$ cat src/rtl/fifo_pkg.sv
// Shared definitions for the FIFO read-side master: state encoding, default width and
// the read-credit helper used by fifo_reader.
package fifo_pkg;

    typedef enum logic [1:0] {
        StIdle = 2'd0,
        StRun  = 2'd1,
        StHalt = 2'd2
    } state_e;

    localparam int unsigned DefaultDataWidth = 8;
    localparam int unsigned BufDepth         = 2;

    // True when one more word can be requested without overflowing the output buffer,
    // counting words already stored and in flight, minus the word leaving this cycle.
    function automatic logic read_credit_ok(input logic [1:0] occ,
                                            input logic       inflight,
                                            input logic       pop);
        logic [2:0] pending;
        pending = {1'b0, occ} + {2'b00, inflight} - {2'b00, pop};
        return pending < 3'(BufDepth);
    endfunction

endpackage

$ cat src/rtl/fifo_reader_buf.sv
// Two-entry FIFO-ordered output buffer: the head register drives the stream outputs
// directly, the tail register absorbs the word arriving while the head is stalled.
module fifo_reader_buf
    import fifo_pkg::*;
#(
    parameter int unsigned DATA_WIDTH = DefaultDataWidth
) (
    input  logic                  clk,
    input  logic                  rst_n,
    input  logic                  wr_i,
    input  logic [DATA_WIDTH-1:0] wr_data_i,
    input  logic                  pop_i,
    output logic [1:0]            occ_o,
    output logic                  head_valid_o,
    output logic [DATA_WIDTH-1:0] head_data_o
);

    logic [DATA_WIDTH-1:0] head_q, head_d;
    logic [DATA_WIDTH-1:0] tail_q, tail_d;
    logic [1:0]            occ_q, occ_d;

    always_comb begin
        head_d = head_q;
        tail_d = tail_q;
        occ_d  = occ_q;
        case ({wr_i, pop_i})
            2'b10: begin
                if (occ_q == 2'd0) begin
                    head_d = wr_data_i;
                end else begin
                    tail_d = wr_data_i;
                end
                occ_d = occ_q + 2'd1;
            end
            2'b01: begin
                head_d = tail_q;
                occ_d  = occ_q - 2'd1;
            end
            2'b11: begin
                // Simultaneous write and pop: occupancy holds, the queue shifts by one.
                if (occ_q == 2'd1) begin
                    head_d = wr_data_i;
                end else begin
                    head_d = tail_q;
                    tail_d = wr_data_i;
                end
            end
            default: ;
        endcase
    end

    always_ff @(posedge clk) begin
        if (!rst_n) begin
            head_q <= '0;
            tail_q <= '0;
            occ_q  <= 2'd0;
        end else begin
            head_q <= head_d;
            tail_q <= tail_d;
            occ_q  <= occ_d;
        end
    end

    assign occ_o        = occ_q;
    assign head_valid_o = (occ_q != 2'd0);
    assign head_data_o  = head_q;

endmodule

$ cat src/rtl/fifo_reader.sv
// Read-side master: pops a registered-output FIFO and streams the words on valid/ready.
// Optional transfer counter enabled by defining FIFO_READER_CNT_EN.
module fifo_reader
    import fifo_pkg::*;
#(
    parameter int unsigned DATA_WIDTH = DefaultDataWidth,
    parameter int unsigned CNT_WIDTH  = 16
) (
    input  logic                  clk,
    input  logic                  rst_n,
    input  logic                  en,
    input  logic                  fifo_empty,
    input  logic [DATA_WIDTH-1:0] fifo_data,
    output logic                  fifo_rd,
    output logic                  m_valid,
    output logic [DATA_WIDTH-1:0] m_data,
    input  logic                  m_ready,
    output logic                  busy,
    output logic [CNT_WIDTH-1:0]  xfer_cnt
);

    state_e     state_q, state_d;
    logic       inflight_q, inflight_d;
    logic [1:0] occ;
    logic       head_valid;
    logic       pop;

    assign pop     = head_valid & m_ready;
    assign busy    = (occ != 2'd0) | inflight_q;
    assign m_valid = head_valid;

    // Combinational strobe; never asserted in reset or while the FIFO reports empty.
    assign fifo_rd = rst_n & en & ~fifo_empty & (state_q == StRun)
                   & read_credit_ok(occ, inflight_q, pop);

    assign inflight_d = fifo_rd;

    always_comb begin
        state_d = state_q;
        unique case (state_q)
            StIdle: begin
                if (en) begin
                    state_d = StRun;
                end
            end
            StRun: begin
                if (!en) begin
                    state_d = busy ? StHalt : StIdle;
                end
            end
            StHalt: begin
                if (en) begin
                    state_d = StRun;
                end else if (!busy) begin
                    state_d = StIdle;
                end
            end
            default: state_d = StIdle;
        endcase
    end

    always_ff @(posedge clk) begin
        if (!rst_n) begin
            state_q    <= StIdle;
            inflight_q <= 1'b0;
        end else begin
            state_q    <= state_d;
            inflight_q <= inflight_d;
        end
    end

    fifo_reader_buf #(
        .DATA_WIDTH(DATA_WIDTH)
    ) u_buf (
        .clk         (clk),
        .rst_n       (rst_n),
        .wr_i        (inflight_q),
        .wr_data_i   (fifo_data),
        .pop_i       (pop),
        .occ_o       (occ),
        .head_valid_o(head_valid),
        .head_data_o (m_data)
    );

`ifdef FIFO_READER_CNT_EN
    logic [CNT_WIDTH-1:0] cnt_q, cnt_d;

    always_comb begin
        cnt_d = cnt_q;
        if (pop) begin
            cnt_d = cnt_q + CNT_WIDTH'(1);
        end
    end

    always_ff @(posedge clk) begin
        if (!rst_n) begin
            cnt_q <= '0;
        end else begin
            cnt_q <= cnt_d;
        end
    end

    assign xfer_cnt = cnt_q;
`else
    assign xfer_cnt = '0;
`endif

endmodule

$ cat config.mk
export PLATFORM = ihp-sg13g2
export DESIGN_NAME = fifo_reader
export DESIGN_NICKNAME = d
export VERILOG_FILES = /design/src/rtl/fifo_pkg.sv /design/src/rtl/fifo_reader_buf.sv /design/src/rtl/fifo_reader.sv
export SDC_FILE = /design/constraint.sdc
export NUM_CORES = 1
export LEC_CHECK = 0
export ABC_AREA = 1
export BUFFER_PORTS_ARGS = -buffer_cell sg13g2_buf_2
export CAP_MARGIN = 10
export CORE_MARGIN = 22
export CORE_UTILIZATION = 46
export CTS_CLUSTER_SIZE = 5
export DETAILED_ROUTE_END_ITERATION = 7
export GPL_TIMING_DRIVEN = 0
export PLACE_DENSITY = 0.77
export SYNTH_ARGS = -nofsm -noshare
export SYNTH_HDL_FRONTEND = slang
export SYNTH_SLANG_ARGS = --single-unit
$ cat constraint.sdc
create_clock -name clk -period 0.9 [get_ports clk]
set_clock_uncertainty 0.15 [all_clocks]
set_input_delay 0.09 -clock clk [delete_from_list [all_inputs] [get_ports clk]]
set_output_delay 0.09 -clock clk [all_outputs]
set_load 0.02 [all_outputs]
# Word level (Yosys, flattened, before mapping)
# Index checks and enable logic that the tools add are counted.
totals:
  reg_bits: 21
  output_inout_bits: 27
  inputBits: 13
  word_cells: 51
classes:
  n_reduce_logical: 9
  n_lt_le_gt_ge: 1
  n_bitwise: 7
  add_sub_neg: 4
  mux: 13
  eq_ne: 12
ops:
  columns: ["operator", "count"]
  rows:
  - ["two-way mux 8 bit", 4]
  - ["one-hot mux 8 bit (3 select lines)", 1]
  - ["one-hot mux 8 bit (2 select lines)", 1]
  - ["two-way mux 2 bit", 5]
  - ["inequality test 2 bit, second input constant", 4]
  - ["equality test 2 x 1 -> 1 bit, second input constant", 3]
  - ["equality test 2 bit, second input constant", 3]
  - ["one-hot mux 2 bit (3 select lines)", 1]
  - ["AND reduction 3 bit", 2]
  - ["nonzero test 2 bit", 3]
  - ["AND 1 bit", 5]
  - ["zero test 2 bit", 2]
  - ["one-hot mux 2 bit (2 select lines)", 1]
  - ["adder 2 x 1 -> 3 bit", 1]
  - ["less-than comparator 3 x 2 -> 1 bit, second input constant", 1]
  - ["inequality test 3 bit, second input constant", 1]
  - ["nonzero test 3 bit", 1]
  - ["subtractor 3 x 1 -> 3 bit", 1]
  - ["adder 2 x 1 -> 2 bit, second input constant", 1]
  - ["inequality test 2 x 1 -> 1 bit, second input constant", 1]
  - ["AND reduction 2 bit", 1]
  - ["subtractor 2 x 1 -> 2 bit, second input constant", 1]
  - ["NOT 1 bit", 1]
  - ["OR 1 bit", 1]

# Logic depth before layout (Yosys ltp)
# Gate-level depths: netlist of the first run.
depth:
  word_depth: 5
  depth_mapped: 8
  ltp_nobuf: 7

# Modules after synthesis
# A second synthesis of the first run with hierarchy kept.
unflattened:
  hier_cells: 184
  hier_area_um2: 2338.8
modules_own_cells:
  columns: ["module", "cells_per_inst", "instances", "area_per_inst_um2", "seq_area_each_um2"]
  rows:
  - ["fifo_reader_buf", 139, 1, 1861.6, 881.8]
  - ["fifo_reader", 45, 1, 477.2, 147.0]

# Worst setup path after synthesis of the first run
# OpenSTA, ideal clock, no wires.
synth_timing:
  path_kind: "reg-to-output"
  start: "reg u_buf.occ_q[0], in the netlist u_buf.occ_o[0]"
  end: "out fifo_rd"
  arrival_time_ps: 765
  path_stages_with_launch: 8
  t_required_ps: 660
  setup_slack_ps: -105
  path_buffers: 1
  path_cell_list: "dfrbpq_1 nor2_2 nor2b_1 buf_4 nand2_2 nand2_1 nand2_1 nor2_1"
synth_via:
  elab_chain_cells: 5
  elab_cells_between_ends: 6
  cone_classes: "2 x add/sub; 1 x order compare; 2 x bitwise; 1 x reduce/logical"
synth_lines:
  columns: ["item", "line_no", "rtl"]
  rows:
  - ["from (decl)", "fifo_reader_buf.sv:20", "logic [1:0] occ_q, occ_d;"]
  - ["from (signal assigned)", "fifo_reader_buf.sv:56", "occ_q <= 2'd0;"]
  - ["from (signal assigned)", "fifo_reader_buf.sv:60", "occ_q <= occ_d;"]
  - ["parallel branches: the longest is 2 deep, another holds adder 2 x 1 -> 3 bit", null, null]
  - ["subtractor 3 x 1 -> 3 bit (*)", "fifo_pkg.sv:20", "pending = {1'b0, occ} + {2'b00, inflight} - {2'b00, pop};"]
  - ["less-than comparator 3 x 2 -> 1 bit (*)", "fifo_pkg.sv:21", "return pending < 3'(BufDepth);"]
  - ["AND 1 bit (*)", "fifo_reader.sv:34", "& read_credit_ok(occ, inflight_q, pop);"]
  - ["to (decl)", "fifo_reader.sv:14", "output logic fifo_rd,"]
# Every way passes the cells marked *.

# Worst setup path after layout of the first run
layout_timing:
  start: "reg u_buf.occ_q[1], in the netlist u_buf.occ_o[1]"
  end: "reg u_buf.head_q[4], in the netlist u_buf.head_data_o[4]"
layout_via:
  elab_chain_cells: 5
  elab_cells_between_ends: 12
  cone_classes: "5 x eq/ne; 2 x mux; 1 x bitwise; 4 x reduce/logical"
layout_lines:
  columns: ["item", "line_no", "rtl"]
  rows:
  - ["nonzero test 2 bit", "fifo_reader_buf.sv:65", "assign head_valid_o = (occ_q != 2'd0);"]
  - ["AND 1 bit", "fifo_reader.sv:28", "assign pop = head_valid & m_ready;"]
  - ["equality test 2 bit / equality test 2 x 1 -> 1 bit (equally long branches)", "fifo_reader_buf.sv:26", "case ({wr_i, pop_i})"]
  - ["inequality test 2 x 1 -> 1 bit (no line) / nonzero test 3 bit (equally long branches)", null, null]
  - ["AND reduction 2 bit (no line)", null, null]
  - ["to (signal assigned)", "fifo_reader_buf.sv:54", "head_q <= '0;"]
  - ["to (signal assigned)", "fifo_reader_buf.sv:58", "head_q <= head_d;"]
  - ["to (decl)", "fifo_reader_buf.sv:18", "logic [DATA_WIDTH-1:0] head_q, head_d;"]
# Parallel ways exist; a longest one is shown, timed or not.
# A chain may end at the register's enable or synchronous reset.

==> qor.txt, run 1 <==
Status = complete, but fails checks
Failing checks = negative setup slack
Initial DRT Pass Iterations = 4
Total grt overflow = 0
IO Pins = 40
Fin crit share = 148%
Non-Filler Instances = 257
# clock sinks = 21
Hold Crit Depth = 5
Gr usage total = 5.46%
Total Wirelength = 5800 um
Routed via count = 1339
Worst-path clk slew = 0.07 ns
Die area = 12400 um2
Achievable frequency = 753 MHz
CTS tree = done
Number of global-route vias before repair = 1175
Area grow syn2layout = 60.7%
Clock tree buffer depth = 2
Die X = 111 um
Worst slack at placement = -0.341 ns
CP arrival = 1.26 ns
Req. time, crit path = 0.84 ns
Max VDD drop = 4.06 mV
Max-fanout violation count = 0
CP Capture Type = flip-flop
Vias per std cell = 5.21
Main combinational cell family by area after synthesis = simple AND/OR/NAND/NOR gates
Initial DRC count = 113
Final worst slack = -0.429 ns
Post-layout net count = 269
Mean Syn Cell Area = 13.9 um2
CP Max Fanout = 8
RSZ-0062 raised after global routing = true
Die H = 111 um
Layout fillers = 173
Final min period = 1.33 ns
Initial Util = 48.5%
Final setup viols = 22
Post-DP HPWL = 3610 um
Lkg Pwr = 89.1 nW
Largest net degree at the start of global routing = 9
Synthesized instance count = 151
IO Port Bufs = 23
Core Box Area = 4320 um2
# Taps = 0
Hold endpoint = inflight_q
Seq cells post-synth = 21
R2R setup slack = -0.43 ns
Most frequent cells in the layout = buf_1, buf_2, tiehi
CTS Buf Count = 5
Commonest non-fill, non-tap cell in the layout = buf_1
CTS H-tree lvls = 2
Startpoint Class = flip-flop
Worst skew pair latency = 0.20 ns
Wirelength per Cell = 22.6 um
Minimum hold slack = 0.0372 ns
Simple-gate share of the synthesized area = 34.7%
Hold Crit Start = fifo_empty
Reg-to-Reg End = u_buf.head_data_o[4]
WS Path Type = reg -> reg
Rel. slew slack = 91.1%
Share of layout cells above drive strength 1 = 32.7%
Post-synth cell types = 20
N_diodes = 0
Global-route wire length before repair = 7280 um
Reg2reg path depth = 10
Mux cell area share after synthesis = 0%
GPL Wtd Cong = 0.509
Cts hold-fix bufs = 11
ANT nets after route = 0
Synth Warn # = 1
Initial antenna violation count = 0
Pwr Density = 545 nW/um2
Hold Path Class = in -> reg
Rows = 17
Register area share after synthesis = 49.1%
Slew Viols, Final = 0
Max cap viols = 0
Synthesized area = 2090 um2
Slew @ Worst Pin = 0.223 ns
RR Startpoint = u_buf.occ_o[1]
XOR/XNOR Fraction of Synth Area = 0.693%
Detailed-route DRC error count = 0
Root Buffer = buf_2
Fin. Hold Viols = 0
Compound-Gate Fraction of Synth Area = 4.77%
Placed Instances = 215
## critical path, stage by stage, from the launching register on
cell	delay, ns
dfrbpq_2	0.21
nor2_2	0.05
nor2b_1	0.08
buf_4	0.12
buf_8	0.07
buf_1	0.10
buf_16	0.09
nand2_2	0.12
nand2_1	0.07
nor2b_1	0.12
nor2_1	0.04
## report_power, final
part           switching (W)  internal [W]  total, W
Sequential        0.00000686       0.00127   0.00128
Combinational       0.000121      0.000105  0.000226
Clock               0.000208      0.000121  0.000329
## cells in the mapped netlist (all sizes together)
cell type / n / area (um2)
nand3: 10 / 90.7
tielo: 1 / 7.26
nand2: 29 / 236
nor3: 8 / 72.6
nor2: 29 / 214
o21ai: 8 / 72.6
inv: 9 / 56.2
dfrbpq: 21 / 1030
nor4: 2 / 21.8
nor2b: 9 / 81.6
buf: 19 / 152
a21oi: 3 / 27.2
nand4: 1 / 10.9
tiehi: 1 / 7.26
xnor2: 1 / 14.5
## what timing repair did
item,4_1_cts,5_1_grt
setup buffers,11,15
gates resized for setup,9,48
setup endpoints to repair,22,23
pin swaps,5,9
endpoints found under the hold margin,15,1
## per-layer routing
metal   routed length (um)  GRT usage (%)  up-vias
Metal5                   0              0        -
Metal4                 715              0        0
Metal3                2270           8.20       88
Metal2                2810           14.5      594
Metal1                   -              -      657
## per-stage QoR
step	setup TNS [ns]	power, W	cell area (um2)	utilization [%]
6_report	-6.42	0.00183	3360	77.9
3_3_place_gp	-1.47	0.00145	2590	59.9
3_5_place_dp	-4.99	0.00146	2630	60.9
5_1_grt	-7.60	0.00189	3360	77.9
2_1_floorplan	-0.379	0.00141	2380	-
4_1_cts	-5.02	0.00181	2990	69.2
## area by class of cell
type	count	area (um2)	area share (%)
tie	37	269	7.98
buffer	19	161	4.80
multi-input combinational	100	974	29.0
sequential	21	1030	30.7
clock inverter	3	16.3	0.485
inverter	9	70.8	2.10
timing repair buffer	63	795	23.6
clock buffer	5	45.4	1.35
## registers in the layout, indices dropped and copies added, names as in the netlist
name               flops
inflight_q             1
u_buf.occ_o            2
u_buf.tail_q           8
state_q                2
u_buf.head_data_o      8
## worst max path at each step
stage / startpoint / endpoint / slack [ns] / cells past startpoint
floorplan: u_buf.occ_o[1] / u_buf.head_data_o[0] / -0.04 / 7
global placement: u_buf.occ_o[0] / fifo_rd / -0.13 / 8
detailed placement: u_buf.occ_o[0] / fifo_rd / -0.34 / 9
CTS: u_buf.occ_o[1] / fifo_rd / -0.36 / 9
global route: u_buf.occ_o[1] / fifo_rd / -0.49 / 9
finish: u_buf.occ_o[1] / u_buf.head_data_o[4] / -0.43 / 10
## logic make-up (layout without fill, tap and decap cells)
family | Yosys count | after routing
AOI/OAI and AO/OA | 11 | 11
xor gates and xnor gates | 1 | 1
buffers and inverters | 28 | 99
DFF | 21 | 21
other | 2 | 37
and+or+nand+nor | 88 | 88
Power figures use the tool's default switching activity.
==> run 2: changes to the inputs <==
CELL_PAD_IN_SITES_DETAIL_PLACEMENT = 1   (was not set)
CELL_PAD_IN_SITES_GLOBAL_PLACEMENT = 1   (was not set)
CORE_ASPECT_RATIO = 0.8   (was not set)
CORE_UTILIZATION = 39   (was 46)
CTS_BUF_LIST = sg13g2_buf_16   (was not set)
PLACE_DENSITY = 0.82   (was 0.77)
clock period = 1.38 ns   (was 0.9 ns; I/O delays follow)
==> run 2 against run 1 <==
  * The flow now finishes without violations
  * Non-clock buffer count decreased by 28
  * Via count decreased by 19%
  * Die area increased by 11%
  * Clock-buffer cell count unchanged
  * Flip-flop and latch count unchanged
  * Register-to-register slack improved by 0.56 ns
  * Global-route usage decreased by 0.34 points
  * Largest cell class unchanged
  * Worst setup slack improved by 0.51 ns
  * Critical endpoint is now fifo_rd
==> qor.txt, run 2 (same netlist as run 1, synthesis figures left out) <==
Status = completed
ANT nets after route = 0
Post-DP HPWL = 4040 um
Hold Crit Start = fifo_data[5]
Fin crit share = 94.1%
Total Wirelength = 5000 um
# clock sinks = 21
# Taps = 0
Most frequent cells in the layout = nor2_1, buf_1, buf_2
Startpoint Class = input pin
Hold Path Class = in -> reg
Post-layout net count = 241
Total Power = 0.00168 W
Gr usage total = 5.12%
Minimum hold slack = 0.0565 ns
CP Capture Type = output pin
Die area = 13800 um2
Final worst slack = 0.0816 ns
Max cap viols = 0
CP Launch Point = en
Worst skew pair latency = 0.13 ns
Routed via count = 1087
Slew @ Worst Pin = 0.191 ns
CP Max Fanout = 2
Layout fillers = 388
Number of global-route vias before repair = 1153
Worst-path clk slew = 0.02 ns
Setup TNS = 0 ns
Req. time, crit path = 1.09 ns
CTS Buf Count = 5
Core Util, Final = 56.1%
Die X = 126 um
Area grow syn2layout = 40.4%
Clock tree buffer depth = 2
Final min period = 1.30 ns
Fin. Hold Viols = 0
GPL Wtd Cong = 0.513
Largest net degree at the start of global routing = 9
Global-route wire length before repair = 7600 um
Wirelength per Cell = 21.8 um
Worst slack at placement = 0.00219 ns
Initial DRC count = 63
Max VDD drop = 4.76 mV
Max-fanout violation count = 0
Total grt overflow = 0
Root Buffer = buf_16
Achievable frequency = 770 MHz
IO Pins = 40
Initial DRT Pass Iterations = 4
Initial Util = 39.9%
CP arrival = 1.01 ns
Rows = 17
Slew Viols, Final = 0
Vias per std cell = 4.75
Final setup viols = 0
Commonest non-fill, non-tap cell in the layout = nor2_1
N_diodes = 0
Rel. slew slack = 92.4%
Detailed-route DRC error count = 0
Lkg Pwr = 133 nW
IO Port Bufs = 23
Initial antenna violation count = 0
Pwr Density = 573 nW/um2
WS Path Type = in -> out
Share of layout cells above drive strength 1 = 20.5%
CTS tree = done
CTS H-tree lvls = 2
Die H = 110 um
RR Startpoint = u_buf.occ_o[1]
Core Box Area = 5240 um2
-- run 2: cell types whose count changed in the layout (fill, tap and decap cells not counted), sizes merged --
cell / change
buf: -18
dlygate4sd3: -10
-- run 2: cell type report --
cell class	count	area, um2	area share, %
Buffer	19	152	5.19
Multi-Input combinational cell	100	865	29.4
Clock inverter	3	16.3	0.556
Timing Repair Buffer	35	321	10.9
Clock buffer	5	227	7.72
Inverter	9	56.2	1.91
Tie cell	37	269	9.14
Sequential cell	21	1030	35.1
-- run 2: path summary, 6_finish.rpt --
path | slack [ns] | depth (start not counted) | endpoint
worst min-delay path | 0.06 | 3 | u_buf.tail_q[5]
worst max register to register | 0.13 | 8 | u_buf.head_data_o[2]
worst max-delay path | 0.08 | 7 | fifo_rd
worst min register to register | 0.15 | 1 | state_q[0]
-- run 2: layer usage --
metal / track usage [%] / wire [um] / vias up
Metal4: 0 / 50 / 0
Metal3: 7.93 / 2110 / 12
Metal5: 0 / 0 / -
Metal1: - / - / 600
Metal2: 13.1 / 2840 / 475
-- run 2: what timing repair did --
item                       in CTS  in global routing
hold buffers                    1                  0
setup buffers                   1                  4
setup endpoints to repair       1                  1
pin swaps                       1                  1
hold endpoints to repair        1                  0
resized for setup               6                  3
-- run 2: critical path, cell delays in order --
cell and delay (ns):
dlygate4sd3_1 0.35, buf_2 0.08, nand2_1 0.08, nor4_2 0.12, nand2_2 0.08, nor2_1 0.06
buf_2 0.10
-- run 2: per-stage QoR --
step	cell area (um2)	std cells
after floorplan	2350	186
after global placement	2560	209
after detailed placement	2600	215
after CTS	2890	225
after global routing	2940	229
final	2940	229
-- run 2: where the power goes --
group	switching [W]	internal, W
registers	0.00000462	0.000841
clock network	0.000194	0.000533
logic	0.0000686	0.0000417
==> run 3: changes to the inputs <==
RECOVER_POWER = 50   (was not set)
==> run 3 against run 2 <==
  * Largest cell class unchanged
  * Sequential power about the same
  * Critical endpoint unchanged
  * Flip-flop and latch count unchanged
  * Highest routed layer unchanged
  * Combinational power about the same
  * Routed wire length down 0.36%
==> qor.txt, run 3 (same netlist as run 1, synthesis figures left out) <==
Status = completed
Worst-path clk slew = 0.02 ns
Vias per std cell = 4.74
Metal3 wire len = 2110 um
Hold Path Class = in -> reg
Initial Util = 39.9%
Routed wl Metal4 = 79 um
WS Path Type = in -> out
RR Startpoint = u_buf.occ_o[1]
Die area = 13800 um2
CP Max Fanout = 2
Max VDD drop = 4.77 mV
Rows = 17
Post-layout net count = 241
Pwr Density = 575 nW/um2
IO Port Bufs = 23
ANT nets after route = 0
R2R setup slack = 0.12 ns
Initial antenna violation count = 0
Setup TNS = 0 ns
Core Box Area = 5240 um2
Routed Metal2 length = 2800 um
CTS H-tree lvls = 2
Wirelength per Cell = 21.8 um
Detailed-route DRC error count = 0
Slew Viols, Final = 0
Final setup viols = 0
Root Buffer = buf_16
Area grow syn2layout = 39.5%
Hold Crit Depth = 3
GPL Wtd Cong = 0.513
Final instance area = 2920 um2
Req. time, crit path = 1.09 ns
Most frequent cells in the layout = buf_1, nor2_1, tiehi
Initial DRC count = 45
Routed via count = 1086
Total Wirelength = 4980 um
CP Capture Type = output pin
Lkg Pwr = 133 nW
Achievable frequency = 765 MHz
Total grt overflow = 0
Clock tree buffer depth = 2
RSZ-0062 raised after global routing = false
Slew @ Worst Pin = 0.202 ns
# clock sinks = 21
Share of layout cells above drive strength 1 = 16.2%
Post-DP HPWL = 4040 um
Worst skew pair latency = 0.13 ns
Hold Crit Start = fifo_data[5]
Layout fillers = 392
Max-fanout violation count = 0
CP arrival = 1.02 ns
Cell Area, Placed = 2600 um2
Largest net degree at the start of global routing = 9
Core Util, Final = 55.7%
Die H = 110 um
Gr usage total = 5.12%
Commonest non-fill, non-tap cell in the layout = buf_1
# Taps = 0
CTS tree = done
IO Pins = 40
Fin crit share = 94.7%
Hold endpoint = u_buf.tail_q[5]
N_diodes = 0
Total Power = 0.00168 W
Number of global-route vias before repair = 1153
Reg2reg path depth = 8
Minimum hold slack = 0.0569 ns
Reg-to-Reg End = u_buf.head_data_o[2]
Max cap viols = 0
Fin. Hold Viols = 0
Global-route wire length before repair = 7600 um
Startpoint Class = input pin
CTS Buf Count = 5
Die X = 126 um
Final min period = 1.31 ns
Rel. slew slack = 91.9%
Initial DRT Pass Iterations = 4
[run 3: final cells by class]
cell class                      count  area (um2)  area share, %
Buffer                             19         152           5.22
Timing Repair Buffer               35         305           10.4
Multi-Input combinational cell    100         865           29.6
Sequential cell                    21        1030           35.3
Tie cell                           37         269           9.19
Inverter                            9        54.4           1.86
Clock buffer                        5         227           7.76
Clock inverter                      3        16.3          0.559
[run 3: stage by stage]
stage | instances | setup WS [ns]
floorplan | 186 | 0.327
global placement | 209 | 0.257
detailed placement | 215 | 0.00219
CTS | 225 | 0.0325
global route | 229 | 0.00287
finish | 229 | 0.0728
[run 3: critical path, stage by stage]
cell and delay (ns):
dlygate4sd3_1 0.35, buf_1 0.08, nand2_1 0.09, nor4_2 0.12, nand2_2 0.08, nor2_1 0.06
buf_2 0.10
[run 3: worst max-delay path by stage]
stage,from,to,slack (ns),cells past startpoint
after floorplan,u_buf.occ_o[0],fifo_rd,0.33,7
after global placement,u_buf.occ_o[0],fifo_rd,0.26,8
after detailed placement,u_buf.occ_o[0],fifo_rd,0.002,9
after CTS,u_buf.occ_o[0],fifo_rd,0.03,9
after global routing,u_buf.occ_o[0],fifo_rd,0.003,9
final,en,fifo_rd,0.07,7
[run 3: metal layers]
metal | vias up | global-route usage, % | part of all wire (%)
Metal4 | 0 | 0 | 1.6
Metal2 | 467 | 13.1 | 56
Metal3 | 18 | 7.93 | 42
Metal5 | - | 0 | 0
Metal1 | 601 | - | -
[run 3: where the power goes]
| group | internal (W) | switching [W] |
|---|---|---|
| registers | 0.000841 | 0.00000455 |
| logic | 0.0000398 | 0.0000685 |
| clock network | 0.000533 | 0.000194 |
[run 3: repair_timing]
item                                    in CTS  in global routing
gates resized for setup                      6                  3
hold buffers                                 1                  0
pin swaps                                    1                  1
setup buffers                                1                  4
endpoints found under the hold margin        1                  0
endpoints found under the setup margin       1                  1
